[config.mk]
export PLATFORM = asap7
export DESIGN_NAME = axi4_stream_rr_arbiter
export DESIGN_NICKNAME = d
export VERILOG_FILES = /design/src/rtl/axi4_stream_arb_pkg.sv /design/src/rtl/axi4_stream_skid_buffer.sv /design/src/rtl/axi4_stream_rr_arbiter.sv
export SDC_FILE = /design/constraint.sdc
export NUM_CORES = 1
export LEC_CHECK = 0
export BUFFER_PORTS_ARGS = -buffer_cell BUFx2_ASAP7_75t_R
export CAP_MARGIN = 15
export CORE_ASPECT_RATIO = 1.1
export CORE_UTILIZATION = 35
export CORNER = TC
export CTS_BUF_LIST = BUFx4_ASAP7_75t_R BUFx8_ASAP7_75t_R
export DETAILED_ROUTE_END_ITERATION = 16
export SYNTH_ARGS = -nofsm -noshare
export SYNTH_HDL_FRONTEND = slang
export SYNTH_SLANG_ARGS = --single-unit
[constraint.sdc]
# times in ps, capacitances in fF
create_clock -name i_clk -period 390 [get_ports i_clk]
set_input_delay 0 -clock i_clk [delete_from_list [all_inputs] [get_ports i_clk]]
set_output_delay 0 -clock i_clk [all_outputs]
set_load 3 [all_outputs]
[src/rtl/axi4_stream_arb_pkg.sv]
// Shared types and the round-robin helper for the AXI4-Stream packet arbiter.
// Widths here define beat_t and must match the arbiter parameters.
package axi4_stream_arb_pkg;

  localparam int ARB_N_SOURCES        = 4;
  localparam int ARB_DATA_WIDTH_BYTES = 4;
  localparam int ARB_ID_WIDTH         = 4;
  localparam int ARB_DEST_WIDTH       = 4;
  localparam int ARB_SRC_WIDTH        = $clog2(ARB_N_SOURCES);
  localparam int ARB_DATA_WIDTH       = 8 * ARB_DATA_WIDTH_BYTES;

  typedef enum logic [0:0] {
    IDLE   = 1'b0,
    LOCKED = 1'b1
  } state_t;

  typedef struct packed {
    logic [ARB_DATA_WIDTH-1:0]       tdata;
    logic [ARB_DATA_WIDTH_BYTES-1:0] tkeep;
    logic                            tlast;
    logic [ARB_ID_WIDTH-1:0]         tid;
    logic [ARB_DEST_WIDTH-1:0]       tdest;
    logic [ARB_SRC_WIDTH-1:0]        tsrc;
  } beat_t;

  // First requester after 'last', wrapping; returns 'last' when nobody requests.
  function automatic logic [ARB_SRC_WIDTH-1:0] rr_pick(
    input logic [ARB_N_SOURCES-1:0] req,
    input logic [ARB_SRC_WIDTH-1:0] last
  );
    logic [ARB_SRC_WIDTH-1:0] pick;
    logic                     found;
    int                       idx;
    pick  = last;
    found = 1'b0;
    for (int i = 1; i <= ARB_N_SOURCES; i++) begin
      idx = (int'(last) + i) % ARB_N_SOURCES;
      if (!found && req[idx[ARB_SRC_WIDTH-1:0]]) begin
        pick  = idx[ARB_SRC_WIDTH-1:0];
        found = 1'b1;
      end
    end
    return pick;
  endfunction

endpackage

[src/rtl/axi4_stream_skid_buffer.sv]
// Two-entry valid/ready register slice for beat_t: one output register plus a
// skid register that absorbs the beat in flight when the sink stalls.
module axi4_stream_skid_buffer
  import axi4_stream_arb_pkg::*;
(
  input  logic  i_clk,
  input  logic  i_rst,
  input  logic  i_in_valid,
  output logic  o_in_ready,
  input  beat_t i_in_beat,
  output logic  o_out_valid,
  input  logic  i_out_ready,
  output beat_t o_out_beat
);

  logic  out_valid_q, out_valid_d;
  logic  skid_valid_q, skid_valid_d;
  beat_t out_beat_q, out_beat_d;
  beat_t skid_beat_q, skid_beat_d;
  logic  in_fire_s;
  logic  out_free_s;

  // Readiness only looks at the registered skid flag, never at i_out_ready.
  assign o_in_ready = !skid_valid_q;
  assign in_fire_s  = i_in_valid & !skid_valid_q;
  assign out_free_s = i_out_ready | !out_valid_q;

  always_comb begin
    out_valid_d  = out_valid_q;
    out_beat_d   = out_beat_q;
    skid_valid_d = skid_valid_q;
    skid_beat_d  = skid_beat_q;
    if (out_free_s) begin
      if (skid_valid_q) begin
        out_valid_d  = 1'b1;
        out_beat_d   = skid_beat_q;
        skid_valid_d = 1'b0;
      end else begin
        out_valid_d = in_fire_s;
        if (in_fire_s) begin
          out_beat_d = i_in_beat;
        end else begin
          out_beat_d = out_beat_q;
        end
      end
    end else begin
      if (in_fire_s) begin
        skid_valid_d = 1'b1;
        skid_beat_d  = i_in_beat;
      end else begin
        skid_valid_d = skid_valid_q;
      end
    end
  end

  always_ff @(posedge i_clk) begin
    if (i_rst) begin
      out_valid_q  <= 1'b0;
      skid_valid_q <= 1'b0;
      out_beat_q   <= '0;
      skid_beat_q  <= '0;
    end else begin
      out_valid_q  <= out_valid_d;
      skid_valid_q <= skid_valid_d;
      out_beat_q   <= out_beat_d;
      skid_beat_q  <= skid_beat_d;
    end
  end

  assign o_out_valid = out_valid_q;
  assign o_out_beat  = out_beat_q;

endmodule

[src/rtl/axi4_stream_rr_arbiter.sv]
// N-to-1 AXI4-Stream packet arbiter: round-robin choice between packets, grant
// locked until tlast, output registered through a skid slice.
module axi4_stream_rr_arbiter
  import axi4_stream_arb_pkg::*;
#(
  parameter int N_SOURCES        = ARB_N_SOURCES,
  parameter int DATA_WIDTH_BYTES = ARB_DATA_WIDTH_BYTES,
  parameter int ID_WIDTH         = ARB_ID_WIDTH,
  parameter int DEST_WIDTH       = ARB_DEST_WIDTH,
  parameter int SRC_WIDTH        = $clog2(N_SOURCES)
) (
  input  logic                                  i_clk,
  input  logic                                  i_rst,
  input  logic [N_SOURCES-1:0]                  i_tvalid,
  output logic [N_SOURCES-1:0]                  o_tready,
  input  logic [N_SOURCES*8*DATA_WIDTH_BYTES-1:0] i_tdata,
  input  logic [N_SOURCES*DATA_WIDTH_BYTES-1:0] i_tkeep,
  input  logic [N_SOURCES-1:0]                  i_tlast,
  input  logic [N_SOURCES*ID_WIDTH-1:0]         i_tid,
  input  logic [N_SOURCES*DEST_WIDTH-1:0]       i_tdest,
  output logic                                  o_m_tvalid,
  input  logic                                  i_m_tready,
  output logic [8*DATA_WIDTH_BYTES-1:0]         o_m_tdata,
  output logic [DATA_WIDTH_BYTES-1:0]           o_m_tkeep,
  output logic                                  o_m_tlast,
  output logic [ID_WIDTH-1:0]                   o_m_tid,
  output logic [DEST_WIDTH-1:0]                 o_m_tdest,
  output logic [SRC_WIDTH-1:0]                  o_m_tsrc,
  output logic                                  o_busy,
  output logic [SRC_WIDTH-1:0]                  o_grant
);

  localparam int DW = 8 * DATA_WIDTH_BYTES;

  state_t               state_q, state_d;
  logic [SRC_WIDTH-1:0] last_grant_q, last_grant_d;
  logic [SRC_WIDTH-1:0] lock_q, lock_d;
  logic [SRC_WIDTH-1:0] sel_s;
  logic [SRC_WIDTH-1:0] cur_s;
  logic                 any_valid_s;
  logic                 in_valid_s;
  logic                 in_ready_s;
  logic                 accept_s;
  beat_t                beat_s;
  beat_t                out_beat_s;

  assign sel_s       = rr_pick(i_tvalid, last_grant_q);
  assign any_valid_s = |i_tvalid;
  assign cur_s       = (state_q == LOCKED) ? lock_q : sel_s;
  assign accept_s    = in_valid_s & in_ready_s;

  // Mux the selected source's sideband into one beat, tagged with its index.
  always_comb begin
    beat_s = '0;
    for (int k = 0; k < N_SOURCES; k++) begin
      if (cur_s == SRC_WIDTH'(k)) begin
        beat_s.tdata = i_tdata[k*DW +: DW];
        beat_s.tkeep = i_tkeep[k*DATA_WIDTH_BYTES +: DATA_WIDTH_BYTES];
        beat_s.tlast = i_tlast[k];
        beat_s.tid   = i_tid[k*ID_WIDTH +: ID_WIDTH];
        beat_s.tdest = i_tdest[k*DEST_WIDTH +: DEST_WIDTH];
      end else begin
        beat_s = beat_s;
      end
    end
    beat_s.tsrc = cur_s;
  end

  always_ff @(posedge i_clk) begin
    if (i_rst) begin
      state_q      <= IDLE;
      last_grant_q <= SRC_WIDTH'(N_SOURCES - 1);
      lock_q       <= SRC_WIDTH'(N_SOURCES - 1);
    end else begin
      state_q      <= state_d;
      last_grant_q <= last_grant_d;
      lock_q       <= lock_d;
    end
  end

  always_comb begin
    state_d      = state_q;
    last_grant_d = last_grant_q;
    lock_d       = lock_q;
    case (state_q)
      IDLE: begin
        if (accept_s) begin
          last_grant_d = sel_s;
          if (!beat_s.tlast) begin
            state_d = LOCKED;
            lock_d  = sel_s;
          end else begin
            state_d = IDLE;
          end
        end else begin
          state_d = IDLE;
        end
      end
      LOCKED: begin
        // Lock survives tvalid gaps; only an accepted tlast releases it.
        if (accept_s && beat_s.tlast) begin
          state_d = IDLE;
        end else begin
          state_d = LOCKED;
        end
      end
      default: begin
        state_d = IDLE;
      end
    endcase
  end

  always_comb begin
    o_tready   = '0;
    in_valid_s = 1'b0;
    if (i_rst) begin
      o_tready   = '0;
      in_valid_s = 1'b0;
    end else begin
      case (state_q)
        IDLE: begin
          if (any_valid_s) begin
            o_tready[sel_s] = in_ready_s;
            in_valid_s      = i_tvalid[sel_s];
          end else begin
            in_valid_s = 1'b0;
          end
        end
        LOCKED: begin
          o_tready[lock_q] = in_ready_s;
          in_valid_s       = i_tvalid[lock_q];
        end
        default: begin
          in_valid_s = 1'b0;
        end
      endcase
    end
  end

  assign o_busy  = (state_q == LOCKED);
  assign o_grant = (state_q == LOCKED) ? lock_q : last_grant_q;

  axi4_stream_skid_buffer u_skid (
    .i_clk       (i_clk),
    .i_rst       (i_rst),
    .i_in_valid  (in_valid_s),
    .o_in_ready  (in_ready_s),
    .i_in_beat   (beat_s),
    .o_out_valid (o_m_tvalid),
    .i_out_ready (i_m_tready),
    .o_out_beat  (out_beat_s)
  );

  assign o_m_tdata = out_beat_s.tdata;
  assign o_m_tkeep = out_beat_s.tkeep;
  assign o_m_tlast = out_beat_s.tlast;
  assign o_m_tid   = out_beat_s.tid;
  assign o_m_tdest = out_beat_s.tdest;
  assign o_m_tsrc  = out_beat_s.tsrc;

endmodule

After elaboration in Yosys (flattened, before gate mapping)
Index checks and enable logic that the tools add are counted.
W data, S select, Z words.
{"block": "word_totals", "out_inout_bits": 55, "word_cells": 100, "register_bits": 101, "in_bits": 187}
{"block": "classes", "add_sub_neg": 4, "eq_ne": 3, "n_mux": 42, "reduce_logical": 19, "n_bitwise": 7, "order_cmp": 8}
{"op": "$mux W45", "count": 4}
{"op": "$mux W47", "count": 2}
{"op": "$lt A2 B3 Y1 const B", "count": 6}
{"op": "$mux W1", "count": 17}
{"op": "$bmux W1 S2", "count": 6}
{"op": "$mux W2", "count": 6}
{"op": "$and A4 B4 Y4", "count": 2}
{"op": "$mux W4", "count": 2}
{"op": "$pmux W4 S2", "count": 1}
{"op": "$logic_and A1 B1 Y1", "count": 6}
{"op": "$reduce_and A2 Y1", "count": 3}
{"op": "$logic_not A1 Y1", "count": 5}
{"op": "$add A2 B1 Y2 const B", "count": 2}
{"op": "$add A2 B2 Y2 const B", "count": 2}
{"op": "$demux W1 S2", "count": 2}
{"op": "$eq A2 B2 Y1 const B", "count": 2}
{"op": "$ge A2 B1 Y1 const B", "count": 2}
{"op": "$pmux W1 S2", "count": 2}
{"op": "$reduce_or A4 Y1", "count": 1}
{"op": "$not A1 Y1", "count": 3}
{"op": "$reduce_and A3 Y1", "count": 1}
{"op": "$eq A2 B1 Y1 const B", "count": 1}
{"op": "$logic_not A2 Y1", "count": 1}
{"op": "$reduce_bool A2 Y1", "count": 1}
{"op": "other kinds (3)", "count": 3}

Depth between registers and ports, before layout
Gate-level depths: netlist of run 1.
{"block": "depth", "depth_word": 22, "mapped_depth": 10, "depth_no_buf": 7}

Modules after synthesis
From an unflattened synthesis of run 1, not the netlist that was laid out.
{"block": "hier_totals", "hier_cells": 853, "area_unflattened_um2": 96.359}
{"module": "axi4_stream_skid_buffer", "cells_per_inst": 477, "seq_area_each_um2": 27.994, "area_per_inst_um2": 61.630, "n_inst": 1}
{"module": "axi4_stream_rr_arbiter", "cells_per_inst": 376, "seq_area_each_um2": 1.458, "area_per_inst_um2": 34.730, "n_inst": 1}

Least setup slack after synthesis of run 1
No wires, ideal clock.
{"block": "synth_path", "path_kind": "register -> register", "start": "register last_grant_q[1]", "end": "register lock_q[0]", "period_less_slack_ps": 334.5, "setup_ps": 17.4, "t_arrival_ps": 317.1, "required_time_ps": 372.6, "path_stages_with_launch": 11, "slack_ps": 55.5, "n_path_buf": 3, "path_cell_list": "DFFHQNx1 -> AND2x2 -> AO21x1 -> AO221x1 -> BUFx6f -> OAI21x1 -> BUFx3 -> BUFx3 -> AO221x1 -> AO211x2 -> OA21x2"}
{"block": "synth_between", "elab_chain_len": 21, "word_cells_on_any_way": 42, "classes_between": "add/sub (4); eq/ne (3); mux (25); bitwise (2); reduce/logical (8)"}
{"element": "start, declared", "line_no": "axi4_stream_rr_arbiter.sv:36", "text": "logic [SRC_WIDTH-1:0] last_grant_q, last_grant_d;"}
{"element": "start signal, assigned", "line_no": "axi4_stream_rr_arbiter.sv:72", "text": "last_grant_q <= SRC_WIDTH'(N_SOURCES - 1);"}
{"element": "start signal, assigned", "line_no": "axi4_stream_rr_arbiter.sv:76", "text": "last_grant_q <= last_grant_d;"}
{"element": "$add A2 B1 Y2", "line_no": "axi4_stream_arb_pkg.sv:37", "text": "idx = (int'(last) + i) % ARB_N_SOURCES;"}
{"element": "$bmux W1 S2", "line_no": "axi4_stream_arb_pkg.sv:38", "text": "if (!found && req[idx[ARB_SRC_WIDTH-1:0]]) begin"}
{"element": "$mux W1 (implied by the code)", "line_no": "axi4_stream_arb_pkg.sv:38"}
{"element": "$mux W1", "line_no": "axi4_stream_arb_pkg.sv:38"}
{"element": "$logic_not A1 Y1", "line_no": "axi4_stream_arb_pkg.sv:38"}
{"element": "$logic_and A1 B1 Y1", "line_no": "axi4_stream_arb_pkg.sv:38"}
{"element": "$mux W1", "line_no": "axi4_stream_arb_pkg.sv:38"}
{"element": "$logic_not A1 Y1", "line_no": "axi4_stream_arb_pkg.sv:38"}
{"element": "$logic_and A1 B1 Y1", "line_no": "axi4_stream_arb_pkg.sv:38"}
{"element": "$mux W1", "line_no": "axi4_stream_arb_pkg.sv:38"}
{"element": "$logic_not A1 Y1", "line_no": "axi4_stream_arb_pkg.sv:38"}
{"element": "$logic_and A1 B1 Y1", "line_no": "axi4_stream_arb_pkg.sv:38"}
{"element": "$mux W2 *", "line_no": "axi4_stream_arb_pkg.sv:38"}
{"element": "parallel branches: the longest is 8 deep, another holds $reduce_and A3 Y1"}
{"element": "end signal, assigned", "line_no": "axi4_stream_rr_arbiter.sv:73", "text": "lock_q <= SRC_WIDTH'(N_SOURCES - 1);"}
{"element": "end signal, assigned", "line_no": "axi4_stream_rr_arbiter.sv:77", "text": "lock_q <= lock_d;"}
{"element": "end, declared", "line_no": "axi4_stream_rr_arbiter.sv:37", "text": "logic [SRC_WIDTH-1:0] lock_q, lock_d;"}
Mark *: on every way between the ends. The select of a mux whose other input is x is not followed.
A chain may end at the register's enable or synchronous reset.

Worst setup path after layout of run 1
{"block": "layout_path", "start": "register last_grant_q[1]", "end": "register u_skid.out_beat_q (netlist bit u_skid.o_out_beat[11])"}
{"block": "layout_between", "elab_chain_len": 21, "word_cells_on_any_way": 44, "classes_between": "add/sub (4); eq/ne (3); mux (27); bitwise (1); reduce/logical (9)"}
{"element": "$add A2 B1 Y2", "line_no": "axi4_stream_arb_pkg.sv:37"}
{"element": "$bmux W1 S2", "line_no": "axi4_stream_arb_pkg.sv:38"}
{"element": "$mux W1 (implied by the code)", "line_no": "axi4_stream_arb_pkg.sv:38"}
{"element": "$mux W1", "line_no": "axi4_stream_arb_pkg.sv:38"}
{"element": "$logic_not A1 Y1", "line_no": "axi4_stream_arb_pkg.sv:38"}
{"element": "$logic_and A1 B1 Y1", "line_no": "axi4_stream_arb_pkg.sv:38"}
{"element": "$mux W1", "line_no": "axi4_stream_arb_pkg.sv:38"}
{"element": "$logic_not A1 Y1", "line_no": "axi4_stream_arb_pkg.sv:38"}
{"element": "[... 5 more ...]"}
{"element": "$bmux W1 S2 or $mux W2 (tied branches)", "line_no": "axi4_stream_rr_arbiter.sv:124, axi4_stream_rr_arbiter.sv:49"}
{"element": "$mux W1 (implied by the code) or $logic_not A2 Y1 (tied branches)", "line_no": "axi4_stream_rr_arbiter.sv:124, axi4_stream_rr_arbiter.sv:56"}
{"element": "$mux W1 or $mux W45 (tied branches)", "line_no": "axi4_stream_rr_arbiter.sv:122, axi4_stream_rr_arbiter.sv:56"}
{"element": "$pmux W1 S2 or $mux W45 (tied branches)", "line_no": "axi4_stream_rr_arbiter.sv:120, axi4_stream_rr_arbiter.sv:56"}
{"element": "$mux W1 or $mux W45 (tied branches)", "line_no": "axi4_stream_rr_arbiter.sv:116, axi4_stream_rr_arbiter.sv:56"}
{"element": "$and A1 B1 Y1 or $mux W45 (tied branches)", "line_no": "axi4_stream_skid_buffer.sv:25, axi4_stream_rr_arbiter.sv:56"}
{"element": "$reduce_bool A2 Y1 (no line) or $mux W47 (tied branches)"}
{"element": "$reduce_and A2 Y1 (no line) or $mux W47 (tied branches)"}
{"element": "end signal, assigned", "line_no": "axi4_stream_skid_buffer.sv:65", "text": "out_beat_q <= out_beat_d;"}
{"element": "end, declared", "line_no": "axi4_stream_skid_buffer.sv:18", "text": "beat_t out_beat_q, out_beat_d;"}
Mark *: on every way between the ends. The rest lies on a longest branch, timed or not. The select of a mux whose other input is x is not followed.

==> results.md, run 1 <==
* Status: finished clean
* CTS Root Buffer Type: BUFx4
* Drc violations at 0
* Mapped Area at 97.10 sq um
* Ys async rst share at 0%
* Setup_tns at 0 ps
* Inserted Clock Buffers at 9
* Antenna-violating nets left at 0
* Min Tclk post-route at 381.3 ps
* RSZ-0062 raised after global routing: no
* Min-Delay Path Class: input port to flop
* CP cell instances: INVx2, OA211x2, AO221x2, AO21x2, BUFx6f, AND3x1, OR4x1, BUFx2, AO21x2
* Maximum vdd drop at 0.005140 V
* Via/cell ratio at 7.141
* CP Max Fanout at 55
* Crit path largest cell delay at 75 ps
* Worst path most repeated cell: AO21x2
* Req. time, crit path at 459 ps
* Seq/Total Area, Yosys at 30.33%
* Final Net Count at 1277
* Syn-to-layout area delta at 24.74%
* Top_reg_cell synth: DFFHQNx1
* Routed WL at 2.608 mm
* Syn Nets at 1010
* Dpl hpwl at 1.770 mm
* Most common cell after layout, fill and taps aside: BUFx2
* CTS tree: built
* Least-Margin Pin Slew at 190.5 ps
* Port Buffers at 241
* Vias in the first global route at 8267
* Distinct cell type count after synthesis at 32
* Starting Density at 35.52%
* Die X at 17.88 microns
* Row count at 64
* Worst EP arrival at 450 ps
* DIE AREA at 348.1 sq um
* CP startpoint kind: flop
* Critical setup path kind: flop to flop
* H-tree levels at 3
* Cells after Synth at 823
* Total global routing overflow at 0
* Crit share post-route at 97.76%
* Clock buffer depth at 2
* Setup violations, final at 0
* Max Clock Skew at 5.161 ps
* Worst-Skew Late Latency at 67 ps
* Final hold violation count at 0
* Most frequent cells in the layout: 324 x BUFx2, 181 x AND3x1, 100 x DFFHQNx1, 90 x OAI21x1, 89 x OR4x1
* Leakage dissipation at 115.2 nW
* Final Util at 44.30%
* Die H at 19.47 microns
* CTS clk-pin slew, worst paths at 33 ps
* Antenna diodes at 0
* Share of cells above drive strength 1 at 48.77%
* Synthesized flop and latch total at 101
* Largest net degree at the start of global routing at 70
* Routability cong. at 0.5457
* CTS Sinks at 101
* Fmax at 2623 MHz
* First-pass GRT wire length at 4.059 mm
* I/O Pins at 242
* Syn_area_per_cell at 0.1180 sq um
* Routed wire per std cell at 2.132 microns
* Max Cap Violations at 0
* Ys Warns at 1
* GR Util All Layers at 8.833%
* Slowest CP cell: DFFHQNx1
* Slew Limit Fails at 0
* Vias at 8734
* Core Area at 273.4 sq um
* Critical Path End Type: flop
* Slew margin rel. at 40.46%
* Drt initial violations at 237
* PD cells at 14750 nW/um^2
* Drt first pass iters at 4
## cells in the mapped netlist (3+ instances only)
cell type,instances,area share (%)
BUFx4f,8,0.96
NOR2x1,8,0.72
OA211x2,7,0.84
AO21x2,44,4.6
AND3x1,181,16
OAI21x1,90,11
AOI211x1,3,0.54
OR4x1,89,9.4
AO21x1,5,0.45
BUFx2,55,4.1
NAND2x1,9,0.81
OA21x2,57,6.0
DFFHQNx1,101,30
AND2x2,7,0.63
INVx1,58,2.6
BUFx3,20,1.8
OR2x2,46,4.1
OR3x1,9,0.81
BUFx6f,7,1.1
AO221x1,3,0.45
## cell families (layout without fill, tap and decap cells)
group | after synthesis | in the layout | synth area share (%)
AOI/OAI and AO/OA | 221 | 221 | 25.68
and+or+nand+nor | 351 | 351 | 33.11
DFF | 101 | 101 | 30.33
buffers and inverters | 150 | 422 | 10.89
## critical path, delay by kind of cell, from the launching register on
family,cells,cell delay (ps)
AOI/OAI and AO/OA,4,137
DFF,1,75
and+or+nand+nor,2,73
buffers and inverters,3,73
## worst paths after layout
kind,start,to,slack [ps],cells after the start
worst min-delay path,i_tdest[2],u_skid.o_out_beat[4],2,4
worst max-delay path,last_grant_q[1],u_skid.o_out_beat[11],9,9
worst max register to register,last_grant_q[1],u_skid.o_out_beat[11],9,9
worst min register to register,u_skid.o_out_beat[1],u_skid.o_out_beat[1],59,1
## final cells by class
type,instances,area [sq um]
multi-input cells,572,57.12
clock buffers,11,1.196
well taps,128,3.732
flip-flops and latches,101,29.47
fillers,1516,152.3
repair buffers,347,26.29
inverters,59,2.595
clock inverters,5,0.7290
## repair_timing
item,4_1_cts,5_1_grt
setup buffers,0,1
gates resized for setup,0,1
hold buffers,69,15
hold endpoints to repair,67,13
endpoints found under the setup margin,0,33
## report_power, final
group          switching, W  internal (W)  total [W]
clock              0.000115     0.0000632   0.000178
sequential        0.0000522      0.000454   0.000506
combinational      0.000572      0.000530    0.00110
total              0.000738       0.00105    0.00179
## sequential cells by signal (all words and copies together), names as in the netlist
| name | count |
|---|---|
| u_skid.skid_beat_q | 47 |
| last_grant_q | 2 |
| u_skid.skid_valid_q | 1 |
| u_skid.o_out_beat | 47 |
| o_busy | 1 |
| lock_q | 2 |
| u_skid.o_out_valid | 1 |
## stage by stage
stage	std cells	setup WS, ps	hold slack (ps)	instance area (sq um)	total power (W)
finish	1223	8.747	2.370	121.1	0.001786
global route	1223	0.3133	-0.2871	121.1	0.001856
CTS	1207	8.050	0.0005551	119.9	0.001783
detailed placement	1122	26.24	32.38	113.0	0.001549
global placement	1122	28.60	32.17	113.0	0.001549
floorplan	823	55.47	15.00	97.10	0.001430
## layer usage
| metal | wire length (microns) | GRT usage [%] | vias up | part of all wire, % |
|---|---|---|---|---|
| M1 | - | - | 3482 | - |
| M2 | 1020 | 20.09 | 4566 | 39 |
| M3 | 1204 | 17.17 | 534 | 46 |
| M4 | 234 | 2.446 | 152 | 9.0 |
| M5 | 148 | 3.422 | 0 | 5.7 |
| M6 | 0 | 0 | 0 | 0 |
| M7 | 0 | 0 | - | 0 |
No activity file was read; power rests on OpenSTA's default activity.
==> run 2, diff against run 1 <==
CORE_MARGIN = 1.2   (was unset)
PLACE_DENSITY = 0.61   (was unset)
==> run 2 against run 1 <==
The flow now finishes with violations (setup timing). Sequential power about the same. First-iteration DRC count decreased by 16%. Highest routed layer unchanged. Final area decreased by 1.6%.
==> results.md, run 2 (synthesis results as in run 1) <==
* Violated checks: setup timing
* Die X at 18.28 microns (was 17.88 microns)
* Fmax at 2552 MHz (was 2623 MHz)
* Inserted Clock Buffers at 9 (unchanged)
* Min-Delay Path Class: input port to flop (unchanged)
* PD cells at 14800 nW/um^2 (was 14750 nW/um^2)
* Routability cong. at 0.5466 (was 0.5457)
* Final Instance Count excl. Fillers at 1190 (was 1223)
* Setup violations, final at 3 (was 0)
* CP Max Fanout at 64 (was 55)
* Antenna-violating nets left at 0 (unchanged)
* Core Area at 273.4 sq um (unchanged)
* Drt first pass iters at 4 (unchanged)
* CTS clk-pin slew, worst paths at 31 ps (was 33 ps)
* Req. time, crit path at 456 ps (was 459 ps)
* Most common cell after layout, fill and taps aside: BUFx2 (unchanged)
* Hold Slack at 2.546 ps (was 2.370 ps)
* Antenna diodes at 0 (unchanged)
* CTS tree: built (unchanged)
* Worst EP arrival at 458 ps (was 450 ps)
* Drt initial violations at 199 (was 237)
* Clock buffer depth at 2 (unchanged)
* Total global routing overflow at 0 (unchanged)
* First-pass GRT wire length at 3.918 mm (was 4.059 mm)
* Routed wire per std cell at 2.141 microns (was 2.132 microns)
* Critical setup path kind: flop to flop (unchanged)
* Slew margin rel. at 35.40% (was 40.46%)
* H-tree levels at 3 (unchanged)
* Leakage dissipation at 114.2 nW (was 115.2 nW)
* CTS Sinks at 101 (unchanged)
* Dpl hpwl at 1.822 mm (was 1.770 mm)
* Vias in the first global route at 8006 (was 8267)
* Final hold violation count at 0 (unchanged)
* Final Util at 43.60% (was 44.30%)
* Status: finished with violations (was finished clean)
* Least-Margin Pin Slew at 206.7 ps (was 190.5 ps)
* Max Cap Violations at 0 (unchanged)
* RSZ-0062 raised after global routing: no (unchanged)
* Placed insts at 1124 (was 1122)
* CP startpoint kind: flop (unchanged)
* Reg-to-reg slack, setup at -2 ps (was 9 ps)
* Starting Density at 35.52% (unchanged)
* Final worst slack at -1.779 ps (was 8.747 ps)
* Power, Total at 0.001764 W (was 0.001786 W)
* Via/cell ratio at 7.172 (was 7.141)
* Drc violations at 0 (unchanged)
* Die H at 19.87 microns (was 19.47 microns)
* Routed WL at 2.548 mm (was 2.608 mm)
* Final Net Count at 1244 (was 1277)
* Share of cells above drive strength 1 at 47.27% (was 48.77%)
* Worst-Skew Late Latency at 68 ps (was 67 ps)
* Syn-to-layout area delta at 22.75% (was 24.74%)
* Slew Limit Fails at 0 (unchanged)
* Maximum vdd drop at 0.004488 V (was 0.005140 V)
* Critical Path End Type: flop (unchanged)
* Max Clock Skew at 5.821 ps (was 5.161 ps)
* Crit share post-route at 100.5% (was 97.76%)
* Vias at 8535 (was 8734)
* Row count at 64 (unchanged)
* I/O Pins at 242 (unchanged)
* DIE AREA at 363.2 sq um (was 348.1 sq um)
* Min Tclk post-route at 391.8 ps (was 381.3 ps)
* Most frequent cells in the layout: 289 x BUFx2, 181 x AND3x1, 99 x DFFHQNx1, 90 x OAI21x1, 89 x OR4x1 (was 324 x BUFx2, 181 x AND3x1, 100 x DFFHQNx1, 90 x OAI21x1, 89 x OR4x1)
* GR Util All Layers at 8.178% (was 8.833%)
* Port Buffers at 241 (unchanged)
* Largest net degree at the start of global routing at 73 (was 70)
* CTS Root Buffer Type: BUFx4 (unchanged)
[run 2: final timing paths]
check	from	endpoint	depth (start not counted)
worst min register to register	u_skid.o_out_beat[0]	u_skid.o_out_beat[0]	1
worst max-delay path	last_grant_q[1]	u_skid.o_out_beat[27]	9
worst min-delay path	i_tdest[13]	u_skid.o_out_beat[3]	4
worst max register to register	last_grant_q[1]	u_skid.o_out_beat[27]	9
[run 2: report_power, final]
part           switching, W  internal, W
Clock              0.000107    0.0000612
Sequential        0.0000512     0.000455
Combinational      0.000568     0.000522
Total              0.000726      0.00104
[run 2: layer usage]
layer / vias up / routed length (microns) / GRT usage, %
M6: 0 / 0 / 0
M3: 476 / 1160 / 15.69
M2: 4475 / 981 / 17.93
M7: - / 0 / 0
M1: 3416 / - / -
M5: 0 / 175 / 3.312
M4: 168 / 230 / 3.021
[run 2: stage by stage]
step                setup TNS (ps)  setup WS [ps]  instance area (sq um)
detailed placement               0          30.96                  113.9
finish                      -2.907         -1.779                  119.2
global placement                 0          31.60                  113.9
global route                     0          3.260                  119.2
floorplan                        0          55.47                  97.10
CTS                              0          13.58                  118.2
[run 2: critical path, stage by stage (launching register included)]
cell	delay [ps]
DFFHQNx2	72
INVx2	18
AO22x1	24
AO221x1	45
OAI21x1	30
BUFx12	42
AND3x1	38
OR4x1	40
BUFx2	21
AO21x2	23
[run 2: final cells by class]
cell class | instances | area [sq um]
repair buffers | 314 | 24.64
multi-input cells | 572 | 57.11
clock inverters | 5 | 0.4228
inverters | 59 | 2.610
well taps | 128 | 3.732
flip-flops and latches | 101 | 29.48
clock buffers | 11 | 1.196
fillers | 1532 | 154.2
[run 2: what timing repair did]
action,in CTS,in global routing
gates resized for setup,0,3
setup endpoints to repair,0,8
setup buffers,0,1
hold endpoints to repair,45,11
hold buffers,38,11
